--- config.mk ---
export PLATFORM = asap7
export DESIGN_NAME = operand_collector
export DESIGN_NICKNAME = d
export VERILOG_FILES = /design/src/rtl/operand_collector.sv
export SDC_FILE = /design/constraint.sdc
export NUM_CORES = 1
export LEC_CHECK = 0
export BUFFER_PORTS_ARGS = -buffer_cell BUFx4_ASAP7_75t_R
export CORE_UTILIZATION = 55
export CORNER = WC
export CTS_CLUSTER_SIZE = 20
export DETAILED_ROUTE_END_ITERATION = 8
export GPL_ROUTABILITY_DRIVEN = 0
export HOLD_SLACK_MARGIN = 8.0
export PLACE_DENSITY = 0.88
export SLEW_MARGIN = 20
export SYNTH_ARGS = -nofsm -noshare
export SYNTH_HDL_FRONTEND = slang
export SYNTH_SLANG_ARGS = --single-unit
--- constraint.sdc ---
# times in ps, capacitances in fF
create_clock -name clk -period 1010 [get_ports clk]
set_clock_uncertainty 10 [all_clocks]
set_input_delay 303 -clock clk [delete_from_list [all_inputs] [get_ports clk]]
set_output_delay 303 -clock clk [all_outputs]
set_load 5 [all_outputs]
--- src/rtl/operand_collector.sv ---
// Operand collector: selects, forwards and registers two ALU operands.
// Single-entry skid-free output register with a load-use hazard stall.
module operand_collector #(
  parameter int DATA_W      = 32,
  parameter int ADDR_W      = 32,
  parameter int FWD_CH      = 2,
  parameter int LINK_OFFSET = 8
) (
  input  logic                     clk,
  input  logic                     rst,
  input  logic                     in_valid,
  output logic                     in_ready,
  input  logic [ADDR_W-1:0]        in_pc,
  input  logic [15:0]              in_imm,
  input  logic [1:0]               in_sel1,
  input  logic [2:0]               in_sel2,
  input  logic [4:0]               in_rs,
  input  logic [4:0]               in_rt,
  input  logic [DATA_W-1:0]        rf_data_1,
  input  logic [DATA_W-1:0]        rf_data_2,
  input  logic [DATA_W-1:0]        cp_read_data,
  input  logic [FWD_CH-1:0]        fwd_valid,
  input  logic [FWD_CH-1:0]        fwd_pending,
  input  logic [FWD_CH*5-1:0]      fwd_addr,
  input  logic [FWD_CH*DATA_W-1:0] fwd_data,
  output logic                     out_valid,
  input  logic                     out_ready,
  output logic [DATA_W-1:0]        operand_1,
  output logic [DATA_W-1:0]        operand_2,
  output logic [15:0]              stall_count
);

  typedef enum logic {EMPTY, FULL} state_t;

  state_t            state;
  logic [DATA_W:0]   res1;
  logic [DATA_W:0]   res2;
  logic              use1;
  logic              use2;
  logic              hazard;
  logic              accept;
  logic [ADDR_W-1:0] link_pc;
  logic [DATA_W-1:0] nxt1;
  logic [DATA_W-1:0] nxt2;

  // Returns {pending, data}; lowest-index match wins, r0 is hardwired zero.
  function automatic logic [DATA_W:0] resolve(
    input logic [4:0]        r,
    input logic [DATA_W-1:0] rf
  );
    logic [DATA_W:0] res;
    res = {1'b0, rf};
    for (int i = FWD_CH - 1; i >= 0; i--) begin
      if (fwd_valid[i] && fwd_addr[5*i +: 5] == r)
        res = {fwd_pending[i], fwd_data[DATA_W*i +: DATA_W]};
    end
    if (r == 5'd0)
      res = '0;
    return res;
  endfunction

  assign res1    = resolve(in_rs, rf_data_1);
  assign res2    = resolve(in_rt, rf_data_2);
  assign use1    = (in_sel1 == 2'd0) && (in_rs != 5'd0);
  assign use2    = (in_sel2 == 3'd0) && (in_rt != 5'd0);
  assign hazard  = (use1 && res1[DATA_W]) || (use2 && res2[DATA_W]);
  assign in_ready  = !hazard && (!out_valid || out_ready);
  assign accept    = in_valid && in_ready;
  assign out_valid = (state == FULL);
  assign link_pc   = in_pc + ADDR_W'(LINK_OFFSET);

  always_comb begin
    nxt1 = '0;
    case (in_sel1)
      2'd0:    nxt1 = res1[DATA_W-1:0];
      2'd1:    nxt1 = DATA_W'(link_pc);
      2'd2:    nxt1 = cp_read_data;
      default: nxt1 = '0;
    endcase
  end

  always_comb begin
    nxt2 = '0;
    case (in_sel2)
      3'd0:    nxt2 = res2[DATA_W-1:0];
      3'd1:    nxt2 = {{(DATA_W-16){in_imm[15]}}, in_imm};
      3'd2:    nxt2 = DATA_W'(in_imm);
      3'd3:    nxt2 = DATA_W'({in_imm, 16'h0000});
      default: nxt2 = '0;
    endcase
  end

  always_ff @(posedge clk) begin
    if (rst) begin
      state       <= EMPTY;
      operand_1   <= '0;
      operand_2   <= '0;
      stall_count <= '0;
    end else begin
      if (in_valid && hazard && stall_count != 16'hFFFF)
        stall_count <= stall_count + 16'd1;
      if (accept) begin
        operand_1 <= nxt1;
        operand_2 <= nxt2;
        state     <= FULL;
      end else if (out_ready) begin
        state <= EMPTY;
      end
    end
  end

endmodule

==> report_table.html <==
<table>
<tr><th>Metric</th><th>Value</th></tr>
<tr><th colspan="2">Place</th></tr>
<tr><td>Detailed placer's ending HPWL</td><td>2.70 mm</td></tr>
<tr><td>IO buf count</td><td>322</td></tr>
<tr><th colspan="2">Floorplan</th></tr>
<tr><td>Core Box Area</td><td>185 sq um</td></tr>
<tr><td>Top-level I/O count</td><td>323</td></tr>
<tr><td>Initial core utilization</td><td>0.564</td></tr>
<tr><td>Standard-cell row count</td><td>50</td></tr>
<tr><td>Die span in y</td><td>15.8 um</td></tr>
<tr><td>Floorplan die area</td><td>249 sq um</td></tr>
<tr><td>Die boundary width</td><td>15.8 um</td></tr>
<tr><th colspan="2">Routing</th></tr>
<tr><td>Number of detailed-route iterations in the first pass</td><td>4</td></tr>
<tr><td>Antenna-violating nets left</td><td>0</td></tr>
<tr><td>DRC violation total after the first TritonRoute iteration</td><td>446</td></tr>
<tr><td>DRC violations left</td><td>0</td></tr>
<tr><td>Total Routed Length</td><td>3.36 mm</td></tr>
<tr><td>Average wire per cell in the routed design</td><td>2.75 um</td></tr>
<tr><td>Vias per cell</td><td>8.01</td></tr>
<tr><td>Vias</td><td>9763</td></tr>
<tr><th colspan="2">Cells and area</th></tr>
<tr><td>Area grow syn2layout</td><td>28.0%</td></tr>
<tr><td>Proportion of layout cells with a drive suffix above 1</td><td>0.549</td></tr>
<tr><td># nets final</td><td>1355</td></tr>
<tr><td>Multi-input gate area in the final layout</td><td>66.2 sq um</td></tr>
<tr><td>Number of fill cells</td><td>1031</td></tr>
<tr><td>Sequential cell area</td><td>23.6 sq um</td></tr>
<tr><td>Antenna diode count</td><td>0</td></tr>
<tr><th colspan="2">Timing</th></tr>
<tr><td>Worst slew slack as a fraction of its limit</td><td>0.328</td></tr>
<tr><td>Total negative slack</td><td>0 ps</td></tr>
<tr><td>Fin crit share</td><td>0.971</td></tr>
<tr><td>Final Critical Period</td><td>981 ps</td></tr>
<tr><td>Slew Viols, Final</td><td>0</td></tr>
<tr><td>Transition time at the pin with the least slew margin</td><td>215 ps</td></tr>
<tr><td>RSZ-0062 raised after global routing</td><td>no</td></tr>
<tr><td>Upper clock frequency limit</td><td>1020 MHz</td></tr>
<tr><td>Final Hold Vio Count</td><td>0</td></tr>
<tr><td>Setup-violating endpoint count in the final report</td><td>0</td></tr>
<tr><th colspan="2">Worst setup path</th></tr>
<tr><td>Levels on crit path</td><td>8</td></tr>
<tr><td>Maximum fanout along the worst path</td><td>4</td></tr>
<tr><td>Slowest stage delay, CP</td><td>58 ps</td></tr>
<tr><td>First element of the critical path</td><td>in_rs[3]</td></tr>
<tr><td>Number of cells traversed by the worst register-to-register path</td><td>6</td></tr>
<tr><td>Ordered cell list for the critical path</td><td>BUFx4 &gt; XNOR2x2 &gt; AND4x1 &gt; AND4x1 &gt; AO31x2 &gt; AOI22x1 &gt; AND2x2 &gt; BUFx4</td></tr>
<tr><td>Setup slack, reg-to-reg</td><td>392 ps</td></tr>
<tr><td>Endpoint of the lowest-slack register-to-register path</td><td>stall_count[12]</td></tr>
<tr><td>Slowest cell on the critical path</td><td>AND4x1_ASAP7_75t_R</td></tr>
<tr><td>Reg-to-Reg Start</td><td>stall_count[0]</td></tr>
<tr><td>Category of the most critical setup path</td><td>in -&gt; out</td></tr>
<tr><td>Worst Path Buf+Inv</td><td>2</td></tr>
<tr><td>Capture point of the worst path</td><td>in_ready</td></tr>
<tr><td>Arrival time of data at the critical path endpoint</td><td>668 ps</td></tr>
<tr><td>Startpoint type of the worst setup path</td><td>input port</td></tr>
<tr><td>Endpoint type of the worst setup path</td><td>primary output</td></tr>
<tr><td>Family with the most delay on the worst path</td><td>simple AND/OR/NAND/NOR gates</td></tr>
<tr><td>Required arrival time at the worst endpoint</td><td>697 ps</td></tr>
<tr><th colspan="2">Synthesis</th></tr>
<tr><td>Post-synthesis cell count</td><td>862</td></tr>
<tr><td>Fraction of registers with async set/reset</td><td>0</td></tr>
<tr><td>Sequential fraction of the synthesis area</td><td>0.226</td></tr>
<tr><td>Warnings from Yosys</td><td>1</td></tr>
<tr><td>Nets in the synthesized netlist</td><td>1103</td></tr>
<tr><td>Most used flip-flop cell after synthesis</td><td>DFFHQNx1_ASAP7_75t_R</td></tr>
<tr><td>Number of storage elements in the synthesis netlist</td><td>81</td></tr>
<tr><td>Distinct cells, synth</td><td>42</td></tr>
<tr><td>Post-synthesis average cell area</td><td>0.121 sq um</td></tr>
<tr><td>Cell Area, Synth</td><td>105 sq um</td></tr>
<tr><th colspan="2">Clock tree</th></tr>
<tr><td>Cts hold-fix bufs</td><td>0</td></tr>
<tr><td>Root buf cell</td><td>BUFx4_ASAP7_75t_R</td></tr>
<tr><td>Clock latency at the later pin of the worst-skew pair</td><td>97 ps</td></tr>
<tr><td>Clk slew on worst S/H paths</td><td>40 ps</td></tr>
<tr><td>Gates resized, CTS repair</td><td>0</td></tr>
<tr><td>Number of levels in the clock H-tree</td><td>3</td></tr>
<tr><td>Count of buffers added by post-CTS timing repair for setup</td><td>0</td></tr>
<tr><td>Number of buffers added by the clock tree synthesis step</td><td>9</td></tr>
<tr><td>Worst-case clock buffer depth</td><td>2</td></tr>
<tr><td>Sinks on the clock net</td><td>81</td></tr>
<tr><td>TritonCTS clock tree</td><td>done</td></tr>
<tr><th colspan="2">Power and ir drop</th></tr>
<tr><td>Overall power</td><td>0.223 mW</td></tr>
<tr><td>Power per unit of standard cell area</td><td>1670 mW/mm^2</td></tr>
<tr><td>Largest voltage drop on the vdd net</td><td>0.643 mV</td></tr>
<tr><td>Static leakage</td><td>1730 nW</td></tr>
<tr><th colspan="2">GRT</th></tr>
<tr><td>Overall Global Routing Usage</td><td>0.160</td></tr>
<tr><td>Top Usage Layer GRT</td><td>M2</td></tr>
<tr><td>Global-route wire length before repair</td><td>4.92 mm</td></tr>
<tr><td>M2 Use GR</td><td>0.339</td></tr>
<tr><td>Overall overflow remaining after global route</td><td>0</td></tr>
<tr><td>M4 routing resource usage after global routing</td><td>0.0806</td></tr>
<tr><td>M3 Track Usage GR</td><td>0.280</td></tr>
<tr><td>Number of global-route vias before repair</td><td>9006</td></tr>
<tr><td>Maximum number of pins on one net before global-route repair</td><td>45</td></tr>
<tr><th colspan="2">Run</th></tr>
<tr><td>Max cap viols</td><td>0</td></tr>
<tr><th colspan="2">Hold path</th></tr>
<tr><td>Worst min-delay path class</td><td>reg -&gt; reg</td></tr>
<tr><th colspan="2">Run status</th></tr>
<tr><td>Run status</td><td>finished, final reports clean</td></tr>
</table>
==> metrics by stage <==
| stage | std cells | instance area [sq um] | hold WS (ps) | worst slack [ps] | util |
|---|---|---|---|---|---|
| after floorplan | 862 | 105 | 72.8 | 131 | - |
| after global placement | 1201 | 131 | 76.0 | 37.9 | 0.709 |
| after detailed placement | 1201 | 131 | 76.4 | 34.2 | 0.709 |
| after CTS | 1217 | 133 | 77.5 | 33.9 | 0.721 |
| after global routing | 1219 | 134 | 81.9 | 22.1 | 0.722 |
| final | 1219 | 134 | 79.8 | 29.3 | 0.722 |
==> state kept, by name (all words and copies together) (netlist names) <==
| signal | cells |
|---|---|
| stall_count | 16 |
| operand_2 | 32 |
| out_valid | 1 |
| operand_1 | 32 |
==> area by class of cell <==
class | count | share of cell area
Inverter | 98 | 0.0324
Clock buffer | 11 | 0.00927
Multi-Input combinational cell | 583 | 0.495
Sequential cell | 81 | 0.177
Clock inverter | 5 | 0.00719
Tap cell | 100 | 0.0218
Timing Repair Buffer | 341 | 0.258
==> metal layers <==
layer,share of wire,wire length [um],vias to the layer above
M2,0.30,1010,4850
M5,0.11,354,6
M3,0.42,1400,1020
M7,0.0018,6,-
M4,0.18,589,266
M1,-,-,3617
M6,0,0,4
==> placed cells by master (no fill, tap or decap), types with 23 or more instances in the layout <==
cell type,n
AND2x2_ASAP7_75t_R,77
NOR2x1_ASAP7_75t_R,23
DFFHQNx1_ASAP7_75t_R,81
OA22x2_ASAP7_75t_R,31
OA211x2_ASAP7_75t_R,61
AND3x1_ASAP7_75t_R,43
NAND2x1_ASAP7_75t_R,68
BUFx4_ASAP7_75t_R,331
AO21x1_ASAP7_75t_R,30
INVx1_ASAP7_75t_R,95
AO221x1_ASAP7_75t_R,89
==> worst min path at each step <==
stage / startpoint / to / slack, ps / cells after the start
floorplan: operand_1[25] / operand_1[25] / 73 / 1
global placement: operand_1[25] / operand_1[25] / 76 / 1
detailed placement: operand_1[25] / operand_1[25] / 76 / 1
CTS: operand_1[25] / operand_1[25] / 77 / 1
global route: operand_1[25] / operand_1[25] / 82 / 1
finish: operand_1[25] / operand_1[25] / 80 / 1
==> power breakdown <==
part | internal, mW | total [mW] | switching (mW) | leakage, nW
Combinational | 0.0495 | 0.0888 | 0.0378 | 1470
Sequential | 0.0808 | 0.0846 | 0.00360 | 222
Clock | 0.0201 | 0.0501 | 0.0299 | 30.2
==> cell families after synthesis <==
family                 count (synthesis)  synth area share
buffers and inverters                198             0.140
AO/OA/AOI/OAI                        259             0.321
flip-flops                            81             0.226
AND/OR/NAND/NOR                      281             0.247
XOR/XNOR                              43            0.0660
==> worst register-to-register path: cells and delay by family, from the launching register on <==
kind             cells  stage delay, ps
and+or+nand+nor      6             480
DFF                  1             105
==> Yosys cell counts (23+ instances only) <==
master / instances / area (sq um)
INVx1_ASAP7_75t_R: 96 / 4.20
AO21x1_ASAP7_75t_R: 30 / 2.62
BUFx2_ASAP7_75t_R: 56 / 4.08
NOR2x1_ASAP7_75t_R: 23 / 2.01
BUFx6f_ASAP7_75t_R: 32 / 4.67
NAND2x1_ASAP7_75t_R: 68 / 5.95
OA211x2_ASAP7_75t_R: 61 / 7.12
AND3x1_ASAP7_75t_R: 43 / 3.76
OA22x2_ASAP7_75t_R: 31 / 4.52
AO221x1_ASAP7_75t_R: 89 / 13.0
AND2x2_ASAP7_75t_R: 77 / 6.74
DFFHQNx1_ASAP7_75t_R: 81 / 23.6
(Power assumes the default switching activity.)
